File: src/rtl/aes_ctrl_if.sv
// Key, plaintext and ciphertext valid/ready handshakes of aes_ctrl.
interface aes_ctrl_if;
  logic         key_valid;
  logic [127:0] key_in;
  logic         key_ready;
  logic         din_valid;
  logic [127:0] din;
  logic         din_ready;
  logic         dout_valid;
  logic [127:0] dout;
  logic         dout_ready;

  modport master (
    output key_valid, key_in,
    output din_valid, din,
    output dout_ready,
    input  key_ready, din_ready,
    input  dout_valid, dout
  );

  modport slave (
    input  key_valid, key_in,
    input  din_valid, din,
    input  dout_ready,
    output key_ready, din_ready,
    output dout_valid, dout
  );
endinterface

File: src/rtl/aes_ctrl.sv
// Sequencer for a combinational AES-128 core: key load, round load, settle, capture.
// Define AES_CTRL_BLKCNT_EN to add the blk_count output.
module aes_ctrl #(
  parameter int unsigned SETTLE_CYCLES = 4
) (
  input  logic         clk,
  input  logic         resetn,
  aes_ctrl_if.slave    bus,
  output logic [127:0] core_in_key,
  output logic [127:0] core_in_data,
  output logic         core_valid_key_gen,
  output logic         core_valid_round,
  output logic         core_valid_out,
  input  logic [127:0] core_out_data,
  output logic         busy,
  output logic         key_loaded
`ifdef AES_CTRL_BLKCNT_EN
  ,
  output logic [31:0]  blk_count
`endif
);

  typedef enum logic [2:0] {
    IDLE, KEYGEN, LOAD, SETTLE, CAPTURE, OUTPUT
  } state_t;

  localparam logic [3:0] CNT_INIT =
    (SETTLE_CYCLES == 0) ? 4'd0 : 4'(SETTLE_CYCLES - 1);

  state_t     state;
  state_t     state_nx;
  logic [3:0] cnt;
  logic       key_hs;
  logic       din_hs;
  logic       kg_nx;
  logic       rnd_nx;
  logic       out_nx;
  logic       dv_nx;

  assign bus.key_ready = (state == IDLE);
  assign bus.din_ready = (state == IDLE) && key_loaded
                       && !bus.key_valid;
  assign key_hs = bus.key_valid && bus.key_ready;
  assign din_hs = bus.din_valid && bus.din_ready;
  assign busy   = (state != IDLE);

  always_ff @(posedge clk or negedge resetn) begin
    if (!resetn) state <= IDLE;
    else         state <= state_nx;
  end

  always_comb begin
    state_nx = state;
    unique case (state)
      IDLE: begin
        if (key_hs)      state_nx = KEYGEN;
        else if (din_hs) state_nx = LOAD;
      end
      KEYGEN:  state_nx = IDLE;
      LOAD:    state_nx = (SETTLE_CYCLES == 0) ? CAPTURE : SETTLE;
      SETTLE:  if (cnt == 4'd0) state_nx = CAPTURE;
      CAPTURE: state_nx = OUTPUT;
      OUTPUT:  if (bus.dout_ready) state_nx = IDLE;
      default: state_nx = IDLE;
    endcase
  end

  // Strobes are decoded from the next state and then flopped.
  always_comb begin
    kg_nx  = 1'b0;
    rnd_nx = 1'b0;
    out_nx = 1'b0;
    dv_nx  = 1'b0;
    unique case (1'b1)
      (state_nx == KEYGEN):  kg_nx  = 1'b1;
      (state_nx == LOAD):    rnd_nx = 1'b1;
      (state_nx == CAPTURE): out_nx = 1'b1;
      (state_nx == OUTPUT):  dv_nx  = 1'b1;
      default: ;
    endcase
  end

  always_ff @(posedge clk or negedge resetn) begin
    if (!resetn) begin
      core_valid_key_gen <= 1'b0;
      core_valid_round   <= 1'b0;
      core_valid_out     <= 1'b0;
      bus.dout_valid     <= 1'b0;
    end else begin
      core_valid_key_gen <= kg_nx;
      core_valid_round   <= rnd_nx;
      core_valid_out     <= out_nx;
      bus.dout_valid     <= dv_nx;
    end
  end

  always_ff @(posedge clk or negedge resetn) begin
    if (!resetn) begin
      core_in_key  <= '0;
      core_in_data <= '0;
      bus.dout     <= '0;
      key_loaded   <= 1'b0;
      cnt          <= 4'd0;
    end else begin
      if (key_hs) begin
        core_in_key <= bus.key_in;
        key_loaded  <= 1'b1;
      end
      if (din_hs) core_in_data <= bus.din;
      if (state == CAPTURE) bus.dout <= core_out_data;
      if (state == LOAD) cnt <= CNT_INIT;
      else if (state == SETTLE && cnt != 4'd0) cnt <= cnt - 4'd1;
    end
  end

`ifdef AES_CTRL_BLKCNT_EN
  always_ff @(posedge clk or negedge resetn) begin
    if (!resetn)                                 blk_count <= 32'd0;
    else if (key_hs)                             blk_count <= 32'd0;
    else if (bus.dout_valid && bus.dout_ready)   blk_count <= blk_count + 32'd1;
  end
`endif

endmodule

File: src/flat_wrapper.sv
// flat-port wrapper written by rule: the top's interface ports become plain ports
module aes_ctrl_flat 
#(
  parameter int unsigned SETTLE_CYCLES = 4
)
  (clk, resetn, core_in_key, core_in_data, core_valid_key_gen, core_valid_round, core_valid_out, core_out_data, busy, key_loaded, bus_key_valid, bus_key_in, bus_din_valid, bus_din, bus_dout_ready, bus_key_ready, bus_din_ready, bus_dout_valid, bus_dout);
  aes_ctrl_if bus_i ();
  input  logic clk;
  input  logic resetn;
  output logic [127:0] core_in_key;
  output logic [127:0] core_in_data;
  output logic core_valid_key_gen;
  output logic core_valid_round;
  output logic core_valid_out;
  input  logic [127:0] core_out_data;
  output logic busy;
  output logic key_loaded;
  input wire logic [$bits(bus_i.key_valid)-1:0] bus_key_valid;
  input wire logic [$bits(bus_i.key_in)-1:0] bus_key_in;
  input wire logic [$bits(bus_i.din_valid)-1:0] bus_din_valid;
  input wire logic [$bits(bus_i.din)-1:0] bus_din;
  input wire logic [$bits(bus_i.dout_ready)-1:0] bus_dout_ready;
  output wire logic [$bits(bus_i.key_ready)-1:0] bus_key_ready;
  output wire logic [$bits(bus_i.din_ready)-1:0] bus_din_ready;
  output wire logic [$bits(bus_i.dout_valid)-1:0] bus_dout_valid;
  output wire logic [$bits(bus_i.dout)-1:0] bus_dout;
  assign bus_i.key_valid = bus_key_valid;
  assign bus_i.key_in = bus_key_in;
  assign bus_i.din_valid = bus_din_valid;
  assign bus_i.din = bus_din;
  assign bus_i.dout_ready = bus_dout_ready;
  assign bus_key_ready = bus_i.key_ready;
  assign bus_din_ready = bus_i.din_ready;
  assign bus_dout_valid = bus_i.dout_valid;
  assign bus_dout = bus_i.dout;
  aes_ctrl #(.SETTLE_CYCLES(SETTLE_CYCLES)) u_core (.clk(clk), .resetn(resetn), .bus(bus_i), .core_in_key(core_in_key), .core_in_data(core_in_data), .core_valid_key_gen(core_valid_key_gen), .core_valid_round(core_valid_round), .core_valid_out(core_valid_out), .core_out_data(core_out_data), .busy(busy), .key_loaded(key_loaded));
endmodule
File: config.mk
export PLATFORM = asap7
export DESIGN_NAME = aes_ctrl_flat
export DESIGN_NICKNAME = d
export VERILOG_FILES = /design/src/rtl/aes_ctrl_if.sv /design/src/rtl/aes_ctrl.sv /design/src/flat_wrapper.sv
export SDC_FILE = /design/constraint.sdc
export NUM_CORES = 1
export LEC_CHECK = 0
export BUFFER_PORTS_ARGS = -buffer_cell BUFx4_ASAP7_75t_R
export CAP_MARGIN = 40
export CORE_MARGIN = 1.5
export CORE_UTILIZATION = 46
export CORNER = WC
export DETAILED_ROUTE_END_ITERATION = 16
export GPL_TIMING_DRIVEN = 0
export PLACE_DENSITY = 0.79
export SLEW_MARGIN = 20
export SYNTH_ARGS = -nofsm -noshare
export SYNTH_HDL_FRONTEND = slang
export SYNTH_SLANG_ARGS = --single-unit
File: constraint.sdc
# times in ps, capacitances in fF
create_clock -name clk -period 390 [get_ports clk]
set_clock_uncertainty 20 [all_clocks]
set_input_delay 39 -clock clk [delete_from_list [all_inputs] [get_ports clk]]
set_output_delay 39 -clock clk [all_outputs]
set_load 1 [all_outputs]
==> run summary, run 1 <==
Diode count: 0
Placed instance area: 362 µm²
Final GP Congestion: 0.639
Slew margin rel.: 34.4%
Clk Latency, worst-skew pair: 134 ps
Peak supply drop: 4930 µV
Post-route cell area: 455 µm²
Synth cell types: 27
Worst Path Max Fanout: 10
WHS Path Cells: 5
Setup slack after layout: -65.1 ps
Sequential share of power: 33.1%
Failing checks: setup timing
Max Fclk: 2.20 GHz
RSZ-0062 raised after global routing: yes
HP Class: in -> reg
TritonCTS clock tree: done
Initial Util: 46.5%
Outcome: finished with violations
P_int: 3.66 mW
# rows: 87
I/O Buffers: 780
Detail Placement HPWL: 6.85 mm
Longest Clk Path Bufs: 3
Clock power frac: 12.6%
CP required: 470 ps
Synth top area share: 58.3%
Max-slew violations: 0
Utilization after layout: 82.0%
Clk Tree Root Cell: BUFx8
Die area: 711 µm²
CP Capture Type: flop
Die W: 26.7 µm
Gr ovfl total: 0
Nets: 4379
Vias in the first global route: 23800
Share of the yosys chip area belonging to registers: 58.3%
First-pass iteration count of the detailed router: 5
DRT antenna net count: 0
Pwr dens: 12400 nW/µm²
Post-DR vias/cell: 7.22
# DRC: 0
Die H: 26.7 µm
Vias: 30200
H-tree Lvls: 1
Number of synthesized register bits: 396
Core Region: 554 µm²
Area Growth Syn to Fin: 76.5%
Most common cell after layout, fill and taps aside: BUFx2
DRT Wirelength: 12.6 mm
Layout fillers: 1546
TNS Setup: -16519 ps
Crit Path Category: reg -> reg
Pleak: 5260 nW
Most frequent cells in the layout: 1081 x BUFx2, 778 x BUFx4, 398 x INVx1, 396 x DFFASRHQNx1, 396 x TIEHIx1
Fin crit share: 117%
Logic pwr share: 54.3%
Final hold vios: 0
Startpoint types: flop
Fraction of layout cells with a size suffix above 1: 57.6%
Number of I/O pins: 781
PnR Total Power: 5.64 mW
Sink Count: 396
Sw Share: 35.0%
Syn. warnings: 1
First DRT Iteration DRCs: 823
Syn_area_per_cell: 0.149 µm²
Total Routing Usage GR: 16.2%
Reg2reg path depth: 8
Setup violations, final: 379
CTS Buf Count: 23
Synth top area cells: DFFASRHQNx1 58%, INVx1 6.8%, AND4x1 5.2%
Routed length per instance: 3.01 µm
Clock transition at the registers of the reported paths: 28 ps
NetSw: 1.97 mW
Cell area after synthesis: 258 µm²
WP data arrival: 536 ps
Leading area contributor after synthesis: DFFASRHQNx1
Min Tclk post-route: 455 ps
Cells after synthesis: 1728
Max Cap Viol: 0
First-pass GRT wire length: 14.4 mm
Worst Max-Slew Pin Slew: 210 ps
Largest net degree at the start of global routing: 85
==> through the flow <==
stage	worst slack, ps	hold slack, ps	cells
2_1_floorplan	12.0	-9.25	2123
3_3_place_gp	-345	64.8	3077
3_5_place_dp	-44.9	23.1	3082
4_1_cts	-90.2	-38.5	3759
5_1_grt	-81.6	-1.18	4180
6_report	-65.1	4.58	4180
==> path summary, 6_finish.rpt <==
check / startpoint / endpoint / slack (ps)
max: u_core.state[2] / u_core.bus.dout[90] / -65
min in group asynchronous: resetn / u_core.core_in_data[117] / 24
max in group asynchronous: resetn / u_core.bus.dout[85] / 42
min reg2reg: u_core.core_in_data[99] / u_core.core_in_data[99] / 68
max reg2reg: u_core.state[2] / u_core.bus.dout[90] / -65
min: bus_din[30] / u_core.core_in_data[30] / 5
==> critical path, stage by stage (launching register included) <==
cell and delay (ps):
DFFASRHQNx1 100, BUFx3 39, BUFx6f 27, BUFx6f 25, INVx2 17, AND3x1 43, BUFx3 51, BUFx3 54
OA21x2 42
==> power by group through the flow <==
stage	clock network, mW	logic [mW]	registers (mW)
floorplan	0	1.46	1.80
global placement	0	2.58	1.82
detailed placement	0	2.61	1.82
CTS	0.693	2.73	1.81
global route	0.728	3.13	1.88
finish	0.711	3.07	1.87
==> final cells by class <==
class,instances,area [µm²],share of cell area [%]
timing repair buffer,1846,162,35.6
sequential,396,150,33.0
multi-input combinational,797,77.6,17.1
inverter,400,17.5,3.85
tie,396,17.3,3.81
buffer,130,15.8,3.49
clock buffer,31,8.33,1.83
tap,174,5.07,1.12
clock inverter,10,0.816,0.180
==> layer usage <==
metal	routed length, µm	vias up	GRT usage, %
M1	-	9591	-
M2	2980	15400	31.9
M3	6140	4453	33.6
M4	2550	766	8.99
M5	916	11	5.36
M6	12	0	0
M7	0	-	0
==> Yosys cell counts (all sizes together) <==
library cell  count
OR3             130
OR2               1
OR4               1
INV             400
AND2              3
AND4            130
BUF             134
DFFASRHQN       396
OR5               1
NAND3             2
TIEHI             1
AND3              4
OA211             3
AO21            257
OA21            128
AO221             1
AO32              1
NAND2             1
NOR2            131
AOI21             3
==> flip-flops by register name, summed over array words and instances, names as in the netlist <==
signal and cells:
u_core.bus.dout 128, u_core.bus.dout_valid 1, u_core.cnt 4, u_core.core_in_data 128, u_core.core_in_key 128, u_core.core_valid_key_gen 1
u_core.core_valid_out 1, u_core.core_valid_round 1, u_core.key_loaded 1, u_core.state 3
==> logic make-up (layout without fill, tap and decap cells) <==
group           count (synthesis)  after routing  share of synthesized area, %
buf+inv                       534           2417                          12.2
simple gates                  404            404                          14.6
flops                         396            396                          58.3
compound gates                393            393                          14.9
other cells                     1            396                        0.0170
==> timing repair <==
action                     CTS  global route
hold buffers               628           401
setup buffers                7             9
setup endpoints to repair  378           386
hold endpoints to repair   537           316
pin swaps                    4            26
gates cloned                 1            15
gates resized for setup     35           120
Power figures use the tool's default switching activity.
==> run 2, diff against run 1 <==
- CORE_UTILIZATION: 46 -> 47
- CTS_BUF_LIST: unset -> BUFx2_ASAP7_75t_R BUFx4_ASAP7_75t_R BUFx8_ASAP7_75t_R
- PLACE_DENSITY: 0.79 -> 0.8
- SETUP_SLACK_MARGIN: unset -> 40.0
==> run 2 against run 1 <==
  * The run still ends with setup timing unresolved
  * Setup slack got worse by 17 ps
  * Wire length shrank 4.7%
  * Largest power group unchanged
  * Sequential share of layout area up 0.45 points
  * Register-to-register slack got worse by 17 ps
  * Sequential power about the same
  * Maximum frequency decreased by 3.6%
  * Critical endpoint is now u_core.core_in_data[67]
  * Core utilization rose by 0.58 points
  * Critical path depth did not move
  * Clock power up 8.0%
  * Total power decreased by 0.16%
  * Flip-flop and latch count did not move
  * Worst hold slack worse by 0.58 ps
==> run summary, run 2 (synthesis results as in run 1) <==
Outcome: finished with violations
Failing checks: setup timing
First-pass GRT wire length: 14.9 mm (+3.6%)
Sink Count: 396 (unchanged)
Max Fclk: 2.12 GHz (-3.6%)
Startpoint types: flop
Pleak: 5190 nW (-1.5%)
Inst Count DP: 3080 (-0.065%)
Area Growth Syn to Fin: 74.1%
Clk Latency, worst-skew pair: 123 ps (-11 ps)
Sw Share: 34.0% (-0.98 points)
Total Routing Usage GR: 17.1% (+0.93 points)
Vias: 29200 (-3.4%)
H-tree Lvls: 2 (+1)
NetSw: 1.92 mW (-3.0%)
Most common cell after layout, fill and taps aside: BUFx2
Layout fillers: 1617 (+4.6%)
Detail Placement HPWL: 6.84 mm (-0.19%)
R2R Path End: u_core.core_in_data[67]
Crit Path Category: reg -> reg
Longest Clk Path Bufs: 3 (unchanged)
Fraction of layout cells with a size suffix above 1: 56.0% (-1.6 points)
Diode count: 0 (unchanged)
Die H: 26.4 µm (-0.95%)
CP Capture Type: flop
First-pass iteration count of the detailed router: 4 (-1)
Reg2reg path depth: 8 (unchanged)
Critical path launch point: u_core.state[1]
First DRT Iteration DRCs: 740 (-10%)
Reg2reg start: u_core.state[1]
RSZ-0062 raised after global routing: yes
Worst Hold Path EP: u_core.bus.dout[8]
Setup violations, final: 402 (+6.1%)
CP required: 464 ps (-7 ps)
Clock transition at the registers of the reported paths: 22 ps (-6 ps)
WHS: 4.00 ps (-0.583 ps)
Max-slew violations: 0 (unchanged)
Most frequent cells in the layout: 966 x BUFx2, 778 x BUFx4, 398 x INVx1, 396 x DFFASRHQNx1, 396 x TIEHIx1
Fin crit share: 121% (+4.3 points)
TritonCTS clock tree: done
Clk Tree Root Cell: BUFx8
Worst Max-Slew Pin Slew: 174 ps (-36.4 ps)
R2R Setup Slk: -82 ps (-17 ps)
CTS Buf Count: 48 (+110%)
P_int: 3.71 mW (+1.3%)
HP Class: in -> reg
Hold path start: core_out_data[8]
# DRC: 0 (unchanged)
I/O Buffers: 780 (unchanged)
Setup slack after layout: -81.9 ps (-16.9 ps)
WP data arrival: 546 ps (+10 ps)
Min Tclk post-route: 472 ps (+16.9 ps)
Routed length per instance: 2.94 µm (-2.5%)
WHS Path Cells: 4 (-1)
Regs by FF count: u_core.bus.dout (128), u_core.core_in_data (128), u_core.core_in_key (128)
Logic pwr share: 53.6% (-0.7 points)
Gr ovfl total: 0 (unchanged)
Final hold vios: 0 (unchanged)
Non-Filler Instances: 4087 (-2.2%)
Final GP Congestion: 0.630 (-1.4%)
Pwr dens: 12600 nW/µm² (+1.2%)
Largest net degree at the start of global routing: 85 (unchanged)
# rows: 86 (-1.1%)
Worst Path Max Fanout: 10 (unchanged)
Initial Util: 47.4% (+0.97 points)
Clock power frac: 13.6% (+1.0 points)
Peak supply drop: 4520 µV (-8.3%)
Max Cap Viol: 0 (unchanged)
Sequential share of power: 32.8% (-0.3 points)
Post-DR vias/cell: 7.13 (-1.2%)
Vias in the first global route: 24600 (+3.0%)
Nets: 4276 (-2.4%)
Die area: 697 µm² (-1.9%)
Die W: 26.4 µm (-0.95%)
DRT antenna net count: 0 (unchanged)
Slew margin rel.: 45.8% (+11 points)
DRT Wirelength: 12.0 mm (-4.7%)
Number of I/O pins: 781 (unchanged)
Core Region: 543 µm² (-2.1%)
-- run 2: cell types whose count changed in the layout (fill, tap and decap cells not counted), sizes merged --
cell / change
BUF: -85
INV: -6
-- run 2: what timing repair did --
| action | in CTS | in global routing |
|---|---|---|
| endpoints found under the hold margin | 564 | 198 |
| setup buffers | 11 | 1 |
| gates cloned | 11 | 6 |
| pin swaps | 2 | 7 |
| endpoints found under the setup margin | 397 | 690 |
| hold buffers | 638 | 262 |
-- run 2: layer usage --
layer	global-route usage [%]	vias up	routed length (µm)
M7	0.0876	-	7
M6	0.132	10	13
M5	7.14	16	913
M4	10.6	771	2310
M3	35.1	4022	5890
M2	31.7	14900	2870
M1	-	9397	-
-- run 2: power groups by stage --
stage / Combinational, mW / Clock, mW / Sequential, mW
after floorplan: 1.49 / 0 / 1.80
after global placement: 2.62 / 0 / 1.83
after detailed placement: 2.64 / 0 / 1.83
after CTS: 2.81 / 0.745 / 1.81
after global routing: 3.09 / 0.791 / 1.86
final: 3.02 / 0.768 / 1.85
-- run 2: cell type report --
type / count / area (µm²) / share of cell area, %
Clock inverter: 4 / 0.233 / 0.0520
Tap cell: 172 / 5.02 / 1.12
Tie cell: 396 / 17.3 / 3.86
Inverter: 400 / 17.5 / 3.91
Multi-Input combinational cell: 797 / 76.2 / 17.0
Buffer: 134 / 17.8 / 3.96
Sequential cell: 396 / 150 / 33.5
Clock buffer: 74 / 11.2 / 2.50
Timing Repair Buffer: 1714 / 153 / 34.1
-- run 2: worst max-delay path, stage by stage, from the launching register on --
cell and delay (ps):
DFFASRHQNx1 87, BUFx6f 30, AND3x1 39, BUFx6f 29, BUFx12f 22, BUFx2 68
BUFx6f 54, AND4x1 55, AO21x2 33
-- run 2: worst max path at each step --
| stage | endpoint | slack [ps] | cells past startpoint |
|---|---|---|---|
| after floorplan | u_core.core_in_data[31] | 21 | 7 |
| after detailed placement | u_core.core_in_data[67] | -40 | 5 |
| after global routing | bus_din_ready | -95 | 7 |
| final | u_core.core_in_data[67] | -82 | 8 |
| after CTS | bus_din_ready | -82 | 7 |
| after global placement | u_core.core_in_key[49] | -336 | 1 |
-- run 2: stage by stage --
step | setup TNS [ps] | util (%) | total power, mW | setup WS [ps] | area [µm²]
finish | -12228 | 82.6 | 5.63 | -81.9 | 448
global route | -16076 | 82.6 | 5.74 | -95.3 | 448
CTS | -13457 | 78.7 | 5.37 | -82.4 | 427
detailed placement | -3985 | 67.0 | 4.47 | -40.1 | 364
global placement | -123861 | 66.6 | 4.44 | -336 | 362
floorplan | 0 | - | 3.29 | 20.7 | 277
==> run 3, diff against run 2 <==
- CORE_AREA: unset -> 1.5 1.5 25 25.2
- CORE_MARGIN: 1.5 -> unset
- CORE_UTILIZATION: 47 -> unset
- DIE_AREA: unset -> 0 0 26.5 26.7
- PLACE_DENSITY: 0.8 -> 0.77
- REMOVE_ABC_BUFFERS: unset -> 1
- clock period: 390 -> 590 ps (I/O delays scaled with it)
==> run 3 against run 2 <==
  * The flow still finishes with violations (setup timing)
  * Highest routed layer unchanged
  * Clock power shrank 34%
  * Core utilization decreased by 2.7 points
  * Critical endpoint is now u_core.core_in_key[115]
  * Maximum frequency down 28%
  * Global-route usage increased by 0.051 points
  * Largest power group unchanged
==> run summary, run 3 (synthesis results as in run 1) <==
WP data arrival: 728 ps (+183 ps)
Die W: 26.5 µm (+0.34%)
Crit Path Category: reg -> reg
Pwr dens: 8860 nW/µm² (-29%)
Core Region: 551 µm² (+1.4%)
Most common cell after layout, fill and taps aside: BUFx4
Non-Filler Instances: 3841 (-6.0%)
R2R Setup Slk: -66 ps (+16 ps)
Placed instance area: 364 µm² (about the same)
Reg2reg path depth: 19 (+11)
Slew margin rel.: 39.3% (-6.5 points)
Max-slew violations: 0 (unchanged)
Wire length on M3: 5.55 mm (-5.7%)
Number of I/O pins: 781 (unchanged)
First-pass iteration count of the detailed router: 4 (unchanged)
Die area: 708 µm² (+1.5%)
CP required: 662 ps (+198 ps)
Pleak: 5400 nW (+4.2%)
Initial Util: 46.8% (-0.65 points)
Detail Placement HPWL: 6.82 mm (-0.30%)
Min Tclk post-route: 656 ps (+184 ps)
HP Class: in -> reg
Clk Latency, worst-skew pair: 124 ps (about the same)
Vias in the first global route: 24500 (-0.33%)
CTS Buf Count: 48 (unchanged)
Gr ovfl total: 0 (unchanged)
TritonCTS clock tree: done
Clk Tree Root Cell: BUFx8
Setup slack after layout: -66.1 ps (+15.8 ps)
# DRC: 0 (unchanged)
Peak supply drop: 3270 µV (-28%)
Diode count: 0 (unchanged)
Fraction of layout cells with a size suffix above 1: 53.4% (-2.6 points)
R2R Path End: u_core.core_in_key[115]
Layout fillers: 1664 (+2.9%)
H-tree Lvls: 2 (unchanged)
Post-DR vias/cell: 7.21 (+1.1%)
Outcome: finished with violations
Max Fclk: 1.52 GHz (-28%)
Failing checks: setup timing
Most frequent cells in the layout: 778 x BUFx4, 662 x BUFx2, 397 x INVx1, 396 x DFFASRHQNx1, 396 x TIEHIx1
Worst Max-Slew Pin Slew: 194 ps (+20.7 ps)
Hold path start: bus_din[56]
M4 routed WL: 2.58 mm (+12%)
I/O Buffers: 780 (unchanged)
Longest Clk Path Bufs: 3 (unchanged)
Startpoint types: flop
Area Growth Syn to Fin: 70.8%
First DRT Iteration DRCs: 872 (+18%)
Reg2reg start: u_core.state[1]
WHS Path Cells: 4 (unchanged)
Die H: 26.7 µm (+1.1%)
Nets: 4027 (-5.8%)
Clock transition at the registers of the reported paths: 22 ps (about the same)
Max Cap Viol: 0 (unchanged)
Post-route cell area: 440 µm² (-1.9%)
First-pass GRT wire length: 15.1 mm (+1.3%)
Total Routing Usage GR: 17.2% (+0.051 points)
Inst Count DP: 3074 (-0.19%)
Fin crit share: 111% (-9.8 points)
Worst Path Max Fanout: 8 (-2)
RSZ-0062 raised after global routing: yes
Utilization after layout: 79.9% (-2.7 points)
Wl on M2: 2.92 mm (+1.9%)
Regs by FF count: u_core.bus.dout (128), u_core.core_in_data (128), u_core.core_in_key (128)
Largest net degree at the start of global routing: 82 (-3.5%)
DRT antenna net count: 0 (unchanged)
CP Capture Type: flop
Sink Count: 396 (unchanged)
# rows: 87 (+1.2%)
Final hold vios: 0 (unchanged)
DRT Wirelength: 11.7 mm (-2.8%)
TNS Setup: -1593 ps (+10635 ps)
Vias: 27700 (-5.0%)
Worst Hold Path EP: u_core.core_in_data[56]
Final GP Congestion: 0.610 (-3.2%)
Setup violations, final: 47 (-88%)
Pre-CTS setup slack: -356 ps (-316 ps)
Routed length per instance: 3.04 µm (+3.4%)
==> run 3: changes by cell type in the layout (fill, tap and decap cells not counted), moves of 2 or more <==
cell | before | now
BUFx3 | 24 | 14
INVx2 | 5 | 2
BUFx2 | 966 | 662
BUFx12f | 42 | 72
BUFx6f | 33 | 61
BUFx4f | 15 | 23
NOR2x2 | 1 | 12
BUFx8 | 58 | 56
NOR2x1 | 130 | 119
==> run 3: worst max path at each step <==
stage / startpoint / to / slack [ps] / cells past startpoint
CTS: u_core.state[0] / u_core.core_in_key[35] / -54 / 19
detailed placement: u_core.state[0] / u_core.core_in_key[115] / -356 / 18
floorplan: u_core.state[2] / u_core.key_loaded / -1855 / 2
finish: u_core.state[1] / u_core.core_in_key[115] / -66 / 19
global route: u_core.state[1] / u_core.core_in_key[115] / -72 / 19
global placement: u_core.state[2] / u_core.core_in_key[120] / -2408 / 2
==> run 3: where the power goes <==
part | total (mW) | switching, mW | internal [mW]
logic | 2.16 | 0.919 | 1.24
clock network | 0.509 | 0.232 | 0.277
registers | 1.23 | 0.163 | 1.06
==> run 3: stage by stage <==
| step | hold slack, ps | power, mW |
|---|---|---|
| 2_1_floorplan | 10.8 | 2.05 |
| 3_3_place_gp | 64.6 | 2.83 |
| 3_5_place_dp | 46.9 | 2.95 |
| 4_1_cts | 0.468 | 3.66 |
| 5_1_grt | -2.59 | 3.96 |
| 6_report | 5.09 | 3.90 |
==> run 3: routing by layer <==
metal	GRT usage (%)	share of wire [%]
M7	0	0.034
M6	0	0.026
M5	4.47	5.1
M4	12.1	22
M3	34.7	48
M2	33.5	25
==> run 3: cell type report <==
cell class | instances | area [µm²] | share of cell area, %
multi-input cells | 797 | 77.0 | 17.5
flip-flops and latches | 396 | 150 | 34.1
inverters | 400 | 17.7 | 4.02
repair buffers | 1599 | 161 | 36.7
well taps | 174 | 5.07 | 1.15
clock buffers | 76 | 11.3 | 2.56
clock inverters | 3 | 0.204 | 0.0464
tie cells | 396 | 17.3 | 3.94
==> run 3: critical path, stage by stage (launching register included) <==
cell         delay [ps]
DFFASRHQNx1          95
AND4x1               45
BUFx6f               33
BUFx12f              26
BUFx12f              24
BUFx12f              24
BUFx12f              24
BUFx12f              24
BUFx12f              24
BUFx12f              24
BUFx12f              24
BUFx12f              24
BUFx12f              26
BUFx12f              25
BUFx12f              25
BUFx12f              25
BUFx12f              27
BUFx12f              30
NOR2x2               14
AO21x1               29
==> run 3: timing repair <==
| action | in CTS | in global routing |
|---|---|---|
| pin swaps | 6 | 8 |
| endpoints found under the hold margin | 564 | 40 |
| gates resized for setup | 136 | 88 |
| cloned | 3 | 6 |
| hold buffers | 547 | 19 |
| endpoints found under the setup margin | 232 | 122 |
| setup buffers | 61 | 53 |
